[src/rtl/wf_pkg.sv]
// Shared definitions for the serial waveform generator/decoder pair:
// decoder state encoding and the default frame pattern.
package wf_pkg;

  localparam int          WF_WIDTH   = 16;
  localparam logic [15:0] WF_PATTERN = 16'hA5C3;

  typedef enum logic [1:0] {
    SEARCH = 2'd0,
    VERIFY = 2'd1,
    LOCKED = 2'd2
  } wf_state_e;

endpackage : wf_pkg

[src/rtl/wf_shift_cmp.sv]
// Serial-in shift register with a combinational look-ahead of the next
// window (nxt) and its equality compare against the expected pattern.
module wf_shift_cmp
  import wf_pkg::*;
#(
  parameter int               WIDTH   = WF_WIDTH,
  parameter logic [WIDTH-1:0] PATTERN = WIDTH'(WF_PATTERN)
) (
  input  logic             clock,
  input  logic             clear,
  input  logic             i_wf,
  output logic [WIDTH-1:0] o_nxt,
  output logic             o_match
);

  // Only WIDTH-1 history bits are stored: the oldest bit of a full window
  // falls out on the same edge the newest one arrives.
  logic [WIDTH-2:0] r_shreg;
  logic [WIDTH-1:0] w_nxt;

  assign w_nxt   = {r_shreg, i_wf};
  assign o_nxt   = w_nxt;
  assign o_match = (w_nxt == PATTERN);

  // NOTE: sequential state is updated with <= so every register samples
  // pre-edge values regardless of statement order.
  always_ff @(posedge clock) begin
    if (clear) r_shreg <= '0;
    else       r_shreg <= w_nxt[WIDTH-2:0];
  end

endmodule : wf_shift_cmp

[src/rtl/wf_decoder.sv]
// Frame-alignment decoder: finds PATTERN in the serial stream, verifies it
// for LOCK_FRAMES frames, then reports per-frame good/bad while locked.
module wf_decoder
  import wf_pkg::*;
#(
  parameter int               WIDTH       = WF_WIDTH,
  parameter logic [WIDTH-1:0] PATTERN     = WIDTH'(WF_PATTERN),
  parameter int               LOCK_FRAMES = 2,
  parameter int               LOSE_ERRS   = 3,
  parameter int               CNT_W       = 8
) (
  input  logic             clock,
  input  logic             clear,
  input  logic             wf,
  output logic             locked,
  output logic             frame_ok,
  output logic             frame_err,
  output logic [CNT_W-1:0] err_cnt,
  output logic [WIDTH-1:0] frame_data
);

  localparam int POS_W  = (WIDTH > 2) ? $clog2(WIDTH) : 1;
  localparam int GOOD_W = $clog2(LOCK_FRAMES + 1);
  localparam int MISS_W = $clog2(LOSE_ERRS + 1);

  localparam logic [POS_W-1:0]  POS_LAST  = POS_W'(WIDTH - 1);
  localparam logic [GOOD_W-1:0] GOOD_LAST = GOOD_W'(LOCK_FRAMES - 1);
  localparam logic [MISS_W-1:0] MISS_LAST = MISS_W'(LOSE_ERRS - 1);
  localparam logic [CNT_W-1:0]  CNT_MAX   = '1;

  wf_state_e         r_state, w_state_n;
  logic [POS_W-1:0]  r_pos, w_pos_n;
  logic [GOOD_W-1:0] r_good, w_good_n;
  logic [MISS_W-1:0] r_miss, w_miss_n;
  logic [CNT_W-1:0]  r_err_cnt, w_err_cnt_n;
  logic [WIDTH-1:0]  r_frame_data, w_frame_data_n;
  logic              r_locked, r_frame_ok, r_frame_err;
  logic              w_frame_ok_n, w_frame_err_n;

  logic [WIDTH-1:0]  w_nxt;
  logic              w_match;
  logic              w_boundary;

  wf_shift_cmp #(
    .WIDTH   (WIDTH),
    .PATTERN (PATTERN)
  ) u_shift_cmp (
    .clock   (clock),
    .clear   (clear),
    .i_wf    (wf),
    .o_nxt   (w_nxt),
    .o_match (w_match)
  );

  assign w_boundary = (r_pos == POS_LAST);

  // NOTE: every signal written here gets a default first, so no path
  // through the case can leave one unassigned and infer a latch.
  always_comb begin
    w_state_n      = r_state;
    w_pos_n        = r_pos;
    w_good_n       = r_good;
    w_miss_n       = r_miss;
    w_err_cnt_n    = r_err_cnt;
    w_frame_data_n = r_frame_data;
    w_frame_ok_n   = 1'b0;
    w_frame_err_n  = 1'b0;

    case (r_state)
      SEARCH: begin
        // Every bit offset is tried, which is what makes slip recovery work.
        if (w_match) begin
          w_pos_n        = '0;
          w_good_n       = GOOD_W'(1);
          w_frame_data_n = w_nxt;
          w_frame_ok_n   = 1'b1;
          if (LOCK_FRAMES == 1) begin
            w_state_n = LOCKED;
            w_miss_n  = '0;
          end else begin
            w_state_n = VERIFY;
          end
        end
      end

      VERIFY: begin
        if (!w_boundary) begin
          w_pos_n = r_pos + 1'b1;
        end else begin
          w_pos_n = '0;
          if (w_match) begin
            w_frame_ok_n   = 1'b1;
            w_frame_data_n = w_nxt;
            w_good_n       = r_good + 1'b1;
            if (r_good == GOOD_LAST) begin
              w_state_n = LOCKED;
              w_miss_n  = '0;
            end
          end else begin
            w_state_n = SEARCH;
            w_good_n  = '0;
          end
        end
      end

      LOCKED: begin
        if (!w_boundary) begin
          w_pos_n = r_pos + 1'b1;
        end else begin
          w_pos_n        = '0;
          w_frame_data_n = w_nxt;
          if (w_match) begin
            w_frame_ok_n = 1'b1;
            w_miss_n     = '0;
          end else begin
            w_frame_err_n = 1'b1;
            if (r_err_cnt != CNT_MAX) w_err_cnt_n = r_err_cnt + 1'b1;
            if (r_miss == MISS_LAST) begin
              w_state_n = SEARCH;
              w_good_n  = '0;
              w_miss_n  = '0;
            end else begin
              w_miss_n = r_miss + 1'b1;
            end
          end
        end
      end

      default: w_state_n = SEARCH;
    endcase
  end

  always_ff @(posedge clock) begin
    if (clear) begin
      r_state      <= SEARCH;
      r_pos        <= '0;
      r_good       <= '0;
      r_miss       <= '0;
      r_err_cnt    <= '0;
      r_frame_data <= '0;
      r_locked     <= 1'b0;
      r_frame_ok   <= 1'b0;
      r_frame_err  <= 1'b0;
    end else begin
      r_state      <= w_state_n;
      r_pos        <= w_pos_n;
      r_good       <= w_good_n;
      r_miss       <= w_miss_n;
      r_err_cnt    <= w_err_cnt_n;
      r_frame_data <= w_frame_data_n;
      r_locked     <= (w_state_n == LOCKED);
      r_frame_ok   <= w_frame_ok_n;
      r_frame_err  <= w_frame_err_n;
    end
  end

  assign locked     = r_locked;
  assign frame_ok   = r_frame_ok;
  assign frame_err  = r_frame_err;
  assign err_cnt    = r_err_cnt;
  assign frame_data = r_frame_data;

endmodule : wf_decoder
[config.mk]
export PLATFORM = ihp-sg13g2
export DESIGN_NAME = wf_decoder
export DESIGN_NICKNAME = d
export VERILOG_FILES = /design/src/rtl/wf_pkg.sv /design/src/rtl/wf_shift_cmp.sv /design/src/rtl/wf_decoder.sv
export SDC_FILE = /design/constraint.sdc
export NUM_CORES = 1
export LEC_CHECK = 0
export ABC_AREA = 1
export BUFFER_PORTS_ARGS = -buffer_cell sg13g2_buf_2
export CAP_MARGIN = 10
export CORE_MARGIN = 35
export CORE_UTILIZATION = 35
export DETAILED_ROUTE_END_ITERATION = 12
export SYNTH_ARGS = -nofsm -noshare
export SYNTH_HDL_FRONTEND = slang
export SYNTH_HIERARCHICAL = 1
export SYNTH_SLANG_ARGS = --single-unit
export TNS_END_PERCENT = 30
[constraint.sdc]
create_clock -name clock -period 2.1 [get_ports clock]
set_input_delay 0.315 -clock clock [delete_from_list [all_inputs] [get_ports clock]]
set_output_delay 0.315 -clock clock [all_outputs]
set_load 0.01 [all_outputs]
; ---- After elaboration in Yosys (flattened, before gate mapping)
; Index checks and enable logic that the tools add are counted.
[classes]
reduce_logical = 11
n_addsub = 4
eq_ne = 15
div = 0
shifts = 0
n_mux = 33
n_mul = 0
order_cmp = 0
n_bitwise = 3
[ops]
columns = op, n
row1 = 16-bit 2-to-1 mux, 3
row2 = 16-bit case mux with 3 select lines, 1
row3 = 2-bit 2-to-1 mux, 19
row4 = "16-bit equality test, second input constant", 1
row5 = 2-bit case mux with 3 select lines, 2
row6 = "2-bit != test, second input constant", 5
row7 = "8-bit by 1-bit adder with 8-bit output, second input constant", 1
row8 = 4-bit 2-to-1 mux, 2
row9 = "8-bit != test, second input constant", 1
row10 = 4-bit case mux with 2 select lines, 1
row11 = "2-bit equality test, second input constant", 3
row12 = 6-bit AND reduction, 1
row13 = 5-bit AND reduction, 1
row14 = "2-bit by 1-bit adder with 2-bit output, second input constant", 2
row15 = "4-bit by 1-bit adder with 4-bit output, second input constant", 1
row16 = "2-bit by 1-bit equality test with 1-bit output, second input constant", 2
row17 = "4-bit equality test, second input constant", 1
row18 = "2-bit by 1-bit != test with 1-bit output, second input constant", 2
row19 = 2-bit case mux with 2 select lines, 1
row20 = 4-bit AND reduction, 1
row21 = 2-bit nonzero test, 2
row22 = 1-bit 2-to-1 mux, 3
row23 = 1-bit NOT, 3
row24 = 3-bit AND reduction, 1
row25 = other kinds (6), 6
[word_totals]
mem_bits_rw = 0
romBits = 0
latchBits = 0
inputBits = 3
ff_bits = 52
wordCells = 76
output_inout_bits = 27
memories = 0

; ---- Depth between registers and ports, before layout
; Gate-level depths: netlist of the first run.
[depth]
word_depth = 6
ltp_mapped = 12

; ---- Cells and area by module
; Netlist of the first run, hierarchy kept.
[by_module_without_submodules]
columns = mod, area_per_inst_um2, n_inst, seq_area_each_um2, cells_per_inst
row1 = wf_decoder, 3198.7, 1, 1763.6, 203
row2 = wf_shift_cmp, 1117.7, 1, 734.8, 56

; ---- Least setup slack after synthesis of the first run
; OpenSTA, ideal clock, no wires.
[synth_path]
kind = in2reg
startpoint = in wf
endpoint = reg r_good[0]
slack_ps = 909
path_stages = 11
n_path_buf = 0
setup_time_ps = 119
t_arrival_ps = 1072
cell_sequence = nand2_2 nor2_2 nand2_1 nor2_2 inv_2 nor2_1 nor2_2 nor2b_1 nand3_1 nor2b_1 nor3_1
[synth_between]
elab_chain_len = 4
word_cells_on_any_way = 7
classes_between = eq/ne (3) / mux (3) / reduce/logical (1)
[synth_rtl]
columns = element, line
row1 = from (decl), wf_decoder.sv:14  ; input logic wf,
row2 = 16-bit equality test (*), wf_shift_cmp.sv:23  ; assign o_match = (w_nxt == PATTERN);
row3 = net w_match, wf_decoder.sv:41  ; logic w_match;
row4 = 2-bit 2-to-1 mux, wf_decoder.sv:91  ; if (w_match) begin
row5 = 2-bit 2-to-1 mux, wf_decoder.sv:87  ; if (!w_boundary) begin
row6 = 2-bit case mux with 3 select lines, wf_decoder.sv:69  ; case (r_state)
row7 = to (signal assigned), wf_decoder.sv:147  ; r_good <= w_good_n;
row8 = to (decl), wf_decoder.sv:33  ; logic [GOOD_W-1:0] r_good, w_good_n;
; The timed path passes the listed nets; every way through them passes the cells marked *. The select of a mux whose other input is x is not followed.
; A chain may end at the register's enable or synchronous reset.

; ---- Worst setup path after layout of the first run
[layout_path]
startpoint = reg u_shift_cmp.r_shreg[5]
endpoint = reg r_frame_data[5] (netlist: frame_data[5])
[layout_between]
elab_chain_len = 4
[layout_rtl]
columns = element, line
row1 = from (decl), wf_shift_cmp.sv:18  ; logic [WIDTH-2:0] r_shreg;
row2 = from (signal assigned), wf_shift_cmp.sv:29  ; else r_shreg <= w_nxt[WIDTH-2:0];
row3 = 16-bit equality test (*), wf_shift_cmp.sv:23
row4 = net w_match, wf_decoder.sv:41
row5 = 16-bit 2-to-1 mux (*), n/a
row6 = 16-bit 2-to-1 mux, n/a
row7 = 16-bit case mux with 3 select lines (*), n/a
row8 = to (signal assigned), wf_decoder.sv:150  ; r_frame_data <= w_frame_data_n;
row9 = to (decl), wf_decoder.sv:36  ; logic [WIDTH-1:0] r_frame_data, w_frame_data_n;
; Marked as above.

==> results of run 1 <==
-- cell type report --
class | count | area, um2 | share of cell area
Clock buffer | 9 | 131 | 0.0257
Tie cell | 51 | 370 | 0.0728
Sequential cell | 51 | 2500 | 0.491
Multi-Input combinational cell | 156 | 1440 | 0.283
Timing Repair Buffer | 42 | 357 | 0.0703
Inverter | 41 | 261 | 0.0514
Clock inverter | 5 | 27.2 | 0.00535
-- power by group --
group | switching, mW | internal, mW | total (mW)
sequential | 0.0126 | 1.35 | 1.37
clock | 0.210 | 0.165 | 0.375
combinational | 0.0717 | 0.0406 | 0.112
-- worst paths after layout --
check | start | slack, ns | end
hold reg to reg | u_shift_cmp/r_shreg[3] | 0.28 | u_shift_cmp/r_shreg[4]
setup / recovery | u_shift_cmp/r_shreg[5] | 0.69 | frame_data[5]
setup reg to reg | u_shift_cmp/r_shreg[5] | 0.69 | frame_data[5]
hold / removal | clear | 0.23 | u_shift_cmp/r_shreg[13]
-- state kept, by name (all words and copies together) (netlist names), 2 cells and up --
signal               cells
r_miss                   2
frame_data              16
r_good                   2
u_shift_cmp/r_shreg     15
r_pos                    4
err_cnt                  8
-- metrics by stage --
stage	std cells	util	setup WS (ns)
final	355	0.433	0.685
after global routing	355	0.433	0.533
after CTS	355	0.433	0.671
after detailed placement	341	0.420	0.519
after global placement	341	0.420	0.573
after floorplan	308	-	0.909
-- critical path, stage by stage (launching register included) --
cell	delay (ns)
dfrbpq_1	0.23
nand2_2	0.07
nor2_2	0.05
nand2_1	0.06
nor2_2	0.11
inv_2	0.10
o21ai_1	0.12
nand2_2	0.12
buf_1	0.14
buf_1	0.14
o21ai_1	0.10
a21oi_1	0.05
-- cells in the mapped netlist, drive strengths merged --
library cell	count	area, um2
dfrbpq	51	2500
inv	41	261
a21oi	30	272
nand2	29	258
nor2	28	236
o21ai	27	245
nand3	13	118
nor2b	12	112
buf	9	103
nand2b	4	41.7
nor3	4	43.5
nand4	3	32.7
xnor2	3	43.5
tiehi	2	14.5
a221oi	1	14.5
a22oi	1	10.8
nor4	1	10.9
-- cells by family after synthesis --
family,after synthesis,synth area share
AO/OA/AOI/OAI,59,0.126
buffers and inverters,50,0.0845
other,2,0.00336
flip-flops,51,0.579
XOR/XNOR,3,0.0101
AND/OR/NAND/NOR,94,0.198
-- layer usage --
metal,vias to the layer above,share of wire
Metal1,1013,-
Metal2,735,0.58
Metal3,4,0.41
Metal4,0,0.0048
Metal5,-,0
==> out/metrics.csv, run 1 <==
stage,metric,value,unit
floorplanning,dieArea,32800,um2
place,dp_hpwl,5520,um
detailed_routing,detail-route-antenna-nets,0,
sta,slew_violations,0,
finish,layout_common_cells,"dfrbpq_1, tiehi, inv_1",
sta,setup-violations-final,0,
clock_tree,ctsRootBufferMaster,buf_4,
finish,stdcell_area,5080,um2
grt,grt.total_usage,0.0298,
clock_tree,h-tree-depth,3,
floorplanning,io_pins,30,
power,p_leak,433,nW
clock_tree,cts_buffer_depth,2,
sta,finalHoldViolations,0,
finish,n_antenna_cell,0,
clock_tree,cts_resized,0,
synth,synth_cells,259,
sta,min_period,1.41,ns
synth,ys_types,26,
floorplanning,die_w,181,um
place,placedInstanceArea,4930,um2
detailed_routing,dr_total_vias,1752,
floorplanning,nWellTaps,0,
finish,num-fill-cells,727,
min_path,hp-class,input pin to flip-flop,
detailed_routing,firstDrtPassIters,4,
detailed_routing,viasPerCell,4.94,
grt,use_metal2,0.0783,
clock_tree,holdBufCountCts,0,
sta,holdWs,0.232,ns
sta,slew_headroom,0.870,
grt,grt.busiest_layer,Metal2,
detailed_routing,wl_metal2,4080,um
grt,antenna_found_initial,0,
setup_path,end_kind,flip-flop,
clock_tree,cts_tree,done,
power,finalPower,1.85,mW
clock_tree,postCtsSetupBuffers,0,
sta,drv_fanout,0,
setup_path,cp.arrival,1.53,ns
clock_tree,clock_sinks,51,
floorplanning,placement_rows,28,
synth,ys_ff_latch,51,
power,p_per_area,365,nW/um2
synth,yosys_warnings,4,
sta,max_freq,707,MHz
grt,grt_max_degree,9,
power,peakVddDrop,3400,uV
detailed_routing,wl_per_cell,19.8,um
min_path,whs_path_depth,2,
sta,tns,0,ns
floorplanning,start_util,0.368,
sta,fin_crit_sh,0.674,
detailed_routing,drc_errors,0,
finish,fin_nets,355,
status,status,completed,
setup_path,crit_type,flip-flop to flip-flop,
finish,drive_above_1_share,0.208,
clock_tree,clk_latency,0.23,ns
clock_tree,cts_made_buffers,9,
grt,grt_pass1_vias,1860,
detailed_routing,drt_first_iter_violations,104,
finish,area_delta_synth_final,17.8,%
run,max_cap_violations,0,
detailed_routing,wl_metal3,2910,um
synth,avgSynthCellArea,16.7,um2
grt,grt_use_metal4,0,
setup_path,required,2.21,ns
place,io_buffers,29,
setup_path,ff2ff_path_depth,11,
sta,rsz0062_at_grt,no,
synth,syn_area,4320,um2
floorplanning,core-area,11700,um2
detailed_routing,routed-wl-metal4,34,um
setup_path,start_kind,flip-flop,
synth,ys_seq_area_frac,0.579,
sta,max_slew.worst_pin.slew,0.327,ns
sta,fin_worst_skew,0.00372,ns
grt,metal3_usage,0.0446,
clock_tree,cts.clk_slew.worst_paths,0.05,ns
grt,gr-total-overflow,0,
detailed_routing,wirelength,7020,um
floorplanning,die_h,181,um
grt,grt_pass1_wl,11200,um
setup_path,critPathMaxFanout,8,
place,place_congestion,0.492,
Note: power is estimated with default switching activity, not from simulation.
==> run 2: changes to the inputs <==
clock period = 1.3 ns   (was 2.1 ns; I/O delays follow)
==> out/metrics.csv, run 2 (synthesized netlist as in run 1, its figures left out) <==
stage,metric,value,unit
status,status,completed,
place,placedInstanceArea,4980,um2
setup_path,r2r-start,u_shift_cmp/r_shreg[11],
place,place_congestion,0.493,
power,peakVddDrop,5030,uV
clock_tree,ctsRootBufferMaster,buf_4,
finish,layout_common_cells,"tiehi, dfrbpq_1, inv_1",
sta,fin_ws,0.118,ns
sta,finalHoldViolations,0,
sta,max_slew.worst_pin.slew,0.226,ns
detailed_routing,wl_metal3,3000,um
finish,n_antenna_cell,0,
sta,max_freq,846,MHz
sta,fin_crit_sh,0.909,
clock_tree,clock_sinks,51,
setup_path,cp.arrival,1.29,ns
grt,grt_pass1_vias,1867,
sta,tns,0,ns
grt,grt.total_usage,0.0292,
detailed_routing,top_layer_used,Metal4,
setup_path,end_kind,flip-flop,
clock_tree,cts_buffer_depth,2,
sta,holdWs,0.132,ns
min_path,whs_path_depth,2,
finish,final_cells,363,
run,max_cap_violations,0,
detailed_routing,wl_metal2,3820,um
detailed_routing,viasPerCell,4.82,
clock_tree,cts_tree,done,
place,io_buffers,29,
setup_path,ff2ff_path_depth,11,
clock_tree,cts.clk_slew.worst_paths,0.05,ns
place,dp_cells,347,
grt,gr-total-overflow,0,
power,p_leak,425,nW
detailed_routing,dr_total_vias,1749,
finish,area_delta_synth_final,19.7,%
power,finalPower,3.00,mW
floorplanning,start_util,0.368,
sta,rsz0062_at_grt,no,
sta,slew_headroom,0.910,
grt,grt_max_degree,9,
sta,min_period,1.18,ns
power,p_per_area,581,nW/um2
sta,drv_fanout,0,
floorplanning,placement_rows,28,
detailed_routing,wirelength,6890,um
sta,fin_worst_skew,0.00374,ns
detailed_routing,drc_errors,0,
setup_path,critPathMaxFanout,8,
floorplanning,die_h,181,um
setup_path,crit_type,flip-flop to flip-flop,
setup_path,required,1.41,ns
clock_tree,cts_made_buffers,9,
finish,largest_register_ffs,16,
floorplanning,io_pins,30,
finish,stdcell_area,5170,um2
clock_tree,holdBufCountCts,0,
sta,setup-violations-final,0,
sta,slew_violations,0,
floorplanning,nWellTaps,0,
setup_path,timing.rr.end,frame_data[6],
detailed_routing,wl_per_cell,19.0,um
finish,utilization,0.440,
finish,num-fill-cells,736,
finish,drive_above_1_share,0.218,
detailed_routing,firstDrtPassIters,4,
grt,grt_pass1_wl,11000,um
setup_path,start_kind,flip-flop,
grt,antenna_found_initial,0,
place,dp_hpwl,5490,um
clock_tree,h-tree-depth,3,
detailed_routing,drt_first_iter_violations,64,
floorplanning,die_w,181,um
detailed_routing,routed-wl-metal4,66,um
clock_tree,clk_latency,0.23,ns
floorplanning,dieArea,32800,um2
finish,fin_nets,363,
min_path,hold_end,u_shift_cmp/r_shreg[0],
place,dp_slack,0.0660,ns
min_path,min_from,wf,
min_path,hp-class,input pin to flip-flop,
finish,final_common_cell,tiehi,
setup_path,ff2ff_setup_slack,0.12,ns
detailed_routing,detail-route-antenna-nets,0,
floorplanning,core-area,11700,um2
==> run 2: cell count changes in the layout (fill, tap and decap cells not counted) <==
cell      delta
dfrbpq_2     +1
dfrbpq_1     -1
buf_2        +1
nand2b_1     -1
nand2b_2     +1
buf_4        +2
buf_1        +5
==> run 2: repair_timing <==
item,4_1_cts,5_1_grt
setup endpoints to repair,0,7
setup buffers,0,2
resized for setup,0,3
==> run 2: routing by layer <==
layer	vias to the layer above	global-route usage
Metal4	0	0
Metal2	712	0.0725
Metal5	-	0
Metal1	1023	-
Metal3	14	0.0468
==> run 2: where the power goes <==
group	total [mW]	internal (mW)	switching (mW)
registers	2.21	2.19	0.0191
logic	0.190	0.0722	0.118
clock network	0.607	0.267	0.340
==> run 2: layout make-up <==
cell class	count	area, um2	share of cell area
clock buffers	9	131	0.0253
multi-input cells	156	1440	0.280
repair buffers	50	432	0.0836
inverters	41	261	0.0506
clock inverters	5	27.2	0.00527
tie cells	51	370	0.0717
flip-flops and latches	51	2500	0.484
==> run 2: worst max-delay path by stage <==
stage / start / to / slack [ns] / cells after the start
final: u_shift_cmp/r_shreg[11] / frame_data[6] / 0.12 / 11
after global routing: u_shift_cmp/r_shreg[13] / err_cnt[1] / 0.001 / 12
after CTS: u_shift_cmp/r_shreg[11] / frame_data[14] / 0.1 / 11
after detailed placement: wf / frame_data[14] / 0.07 / 11
after global placement: wf / frame_data[13] / 0.09 / 11
after floorplan: u_shift_cmp/r_shreg[11] / r_good[0] / 0.22 / 12
==> run 2: worst max-delay path: stages, from the launching register on <==
cell and delay [ns]:
dfrbpq_1 0.21, inv_4 0.04, nand2_2 0.05, nor2_2 0.07
nand2_2 0.06, nor2_2 0.07, inv_2 0.04, o21ai_1 0.10
nand2_2 0.11, buf_4 0.12, buf_1 0.11, a21oi_1 0.08
==> run 3: changes to the inputs <==
CORE_UTILIZATION = 42   (was 35)
clock period = 1.1 ns   (was 1.3 ns; I/O delays follow)
==> out/metrics.csv, run 3 (synthesized netlist as in run 1, its figures left out) <==
stage,metric,value,unit
clock_tree,holdBufCountCts,0,
clock_tree,cts.clk_slew.worst_paths,0.05,ns
setup_path,cp.arrival,1.30,ns
finish,n_antenna_cell,0,
min_path,hp-class,input pin to flip-flop,
setup_path,r2r-start,u_shift_cmp/r_shreg[14],
floorplanning,placement_rows,26,
setup_path,ff2ff_path_depth,10,
setup_path,path_cells,"nand2_2, nor2_2, nand2_2, nor2_2, inv_2, o21ai_1, nand2_2, buf_4, buf_1, a21oi_1",
clock_tree,cts_tree,done,
floorplanning,core-area,9950,um2
detailed_routing,dr_total_vias,1956,
grt,grt_pass1_vias,2035,
power,p_per_area,636,nW/um2
power,peakVddDrop,8290,uV
detailed_routing,detail-route-antenna-nets,0,
floorplanning,dieArea,29400,um2
sta,fin_crit_sh,1.09,
place,place_congestion,0.483,
sta,fin_worst_skew,0.00866,ns
sta,setup-violations-final,24,
finish,num-fill-cells,577,
finish,largest_register_ffs,16,
detailed_routing,wl_metal2,4290,um
detailed_routing,drt_first_iter_violations,94,
clock_tree,ctsRootBufferMaster,buf_4,
setup_path,startpoint,u_shift_cmp/r_shreg[14],
sta,finalHoldViolations,0,
detailed_routing,routed-wl-metal4,85,um
clock_tree,clk_latency,0.24,ns
setup_path,start_kind,flip-flop,
run,max_cap_violations,0,
status,status,"complete, but fails checks",
power,p_leak,289,nW
detailed_routing,viasPerCell,4.70,
clock_tree,h-tree-depth,3,
clock_tree,clock_sinks,51,
place,placedInstanceArea,5320,um2
grt,grt_max_degree,9,
sta,slew_violations,0,
place,io_buffers,29,
sta,max_freq,837,MHz
detailed_routing,wl_per_cell,18.0,um
detailed_routing,top_layer_used,Metal4,
finish,final_common_cell,buf_1,
setup_path,required,1.21,ns
setup_path,timing.rr.end,frame_data[0],
sta,slew_headroom,0.914,
min_path,min_from,wf,
setup_path,crit_path_frequent_cell,nand2_2,
setup_path,worst_path_max_delay_cell,dfrbpq_1,
floorplanning,die_h,171,um
status,violations,setup timing,
setup_path,crit_type,flip-flop to flip-flop,
sta,drv_fanout,0,
floorplanning,start_util,0.434,
setup_path,ff2ff_setup_slack,-0.1,ns
floorplanning,io_pins,30,
sta,holdWs,0.0976,ns
detailed_routing,wl_metal3,3130,um
sta,fin_ws,-0.0951,ns
setup_path,critPathMaxFanout,6,
sta,rsz0062_at_grt,yes,
detailed_routing,wirelength,7500,um
detailed_routing,drc_errors,0,
clock_tree,cts_made_buffers,9,
place,dp_slack,-0.0986,ns
finish,final_cells,416,
grt,antenna_found_initial,0,
grt,grt_pass1_wl,12000,um
sta,max_slew.worst_pin.slew,0.216,ns
grt,grt.total_usage,0.0362,
floorplanning,die_w,171,um
clock_tree,cts_buffer_depth,2,
min_path,hold_end,u_shift_cmp/r_shreg[0],
sta,tns,-1.46,ns
finish,drive_above_1_share,0.240,
place,dp_hpwl,5920,um
place,dp_cells,391,
sta,min_period,1.20,ns
setup_path,cp_slowest_stage_delay,0.20,ns
finish,area_delta_synth_final,31.1,%
finish,stdcell_area,5660,um2
grt,gr-total-overflow,0,
finish,fin_nets,416,
floorplanning,nWellTaps,0,
finish,layout_common_cells,"buf_1, tiehi, dfrbpq_1",
setup_path,end_kind,flip-flop,
detailed_routing,firstDrtPassIters,4,
min_path,whs_path_depth,2,
-- run 3: cell types whose count changed in the layout (fill, tap and decap cells not counted), moves of 3 or more --
cell and change:
a21oi_1 -5, a21oi_2 +5, buf_1 +46, buf_2 +3, buf_8 +3, dfrbpq_1 -6, dfrbpq_2 +6, nand2_1 -4
nand2_2 +4
-- run 3: per-stage QoR --
stage	total power [mW]	utilization
2_1_floorplan	2.78	-
3_3_place_gp	2.88	0.535
3_5_place_dp	2.89	0.535
4_1_cts	3.63	0.563
5_1_grt	3.73	0.569
6_report	3.60	0.569
-- run 3: worst max-delay path by stage --
stage | to | slack (ns) | cells past startpoint
floorplan | r_good[0] | 0.02 | 12
global placement | r_good[0] | -0.05 | 12
detailed placement | frame_data[6] | -0.1 | 11
CTS | frame_data[7] | -0.07 | 12
global route | frame_data[0] | -0.19 | 11
finish | frame_data[0] | -0.1 | 10
-- run 3: layout make-up --
type	count	area, um2	area share
flip-flops and latches	51	2510	0.444
clock buffers	9	131	0.0231
clock inverters	5	27.2	0.00481
inverters	41	261	0.0462
repair buffers	103	878	0.155
tie cells	51	370	0.0654
multi-input cells	156	1480	0.262
-- run 3: layer usage --
layer / up-vias / global-route usage
Metal4: 0 / 0
Metal3: 18 / 0.0551
Metal1: 1130 / -
Metal5: - / 0
Metal2: 808 / 0.0941
-- run 3: critical path: cells and delay by family (launching register included) --
family,cells,cell delay (ns)
AND/OR/NAND/NOR,5,0.42
buffers and inverters,3,0.25
flip-flops,1,0.20
AO/OA/AOI/OAI,2,0.19
-- run 3: where the power goes --
part	internal [mW]	switching (mW)	total [mW]
logic	0.114	0.156	0.269
registers	2.59	0.0223	2.61
clock network	0.315	0.408	0.724
-- run 3: what timing repair did --
action                     4_1_cts  5_1_grt
hold endpoints to repair         0        0
setup buffers                    8        5
pin swaps                        5        5
resized for setup               12       10
setup endpoints to repair       30       32
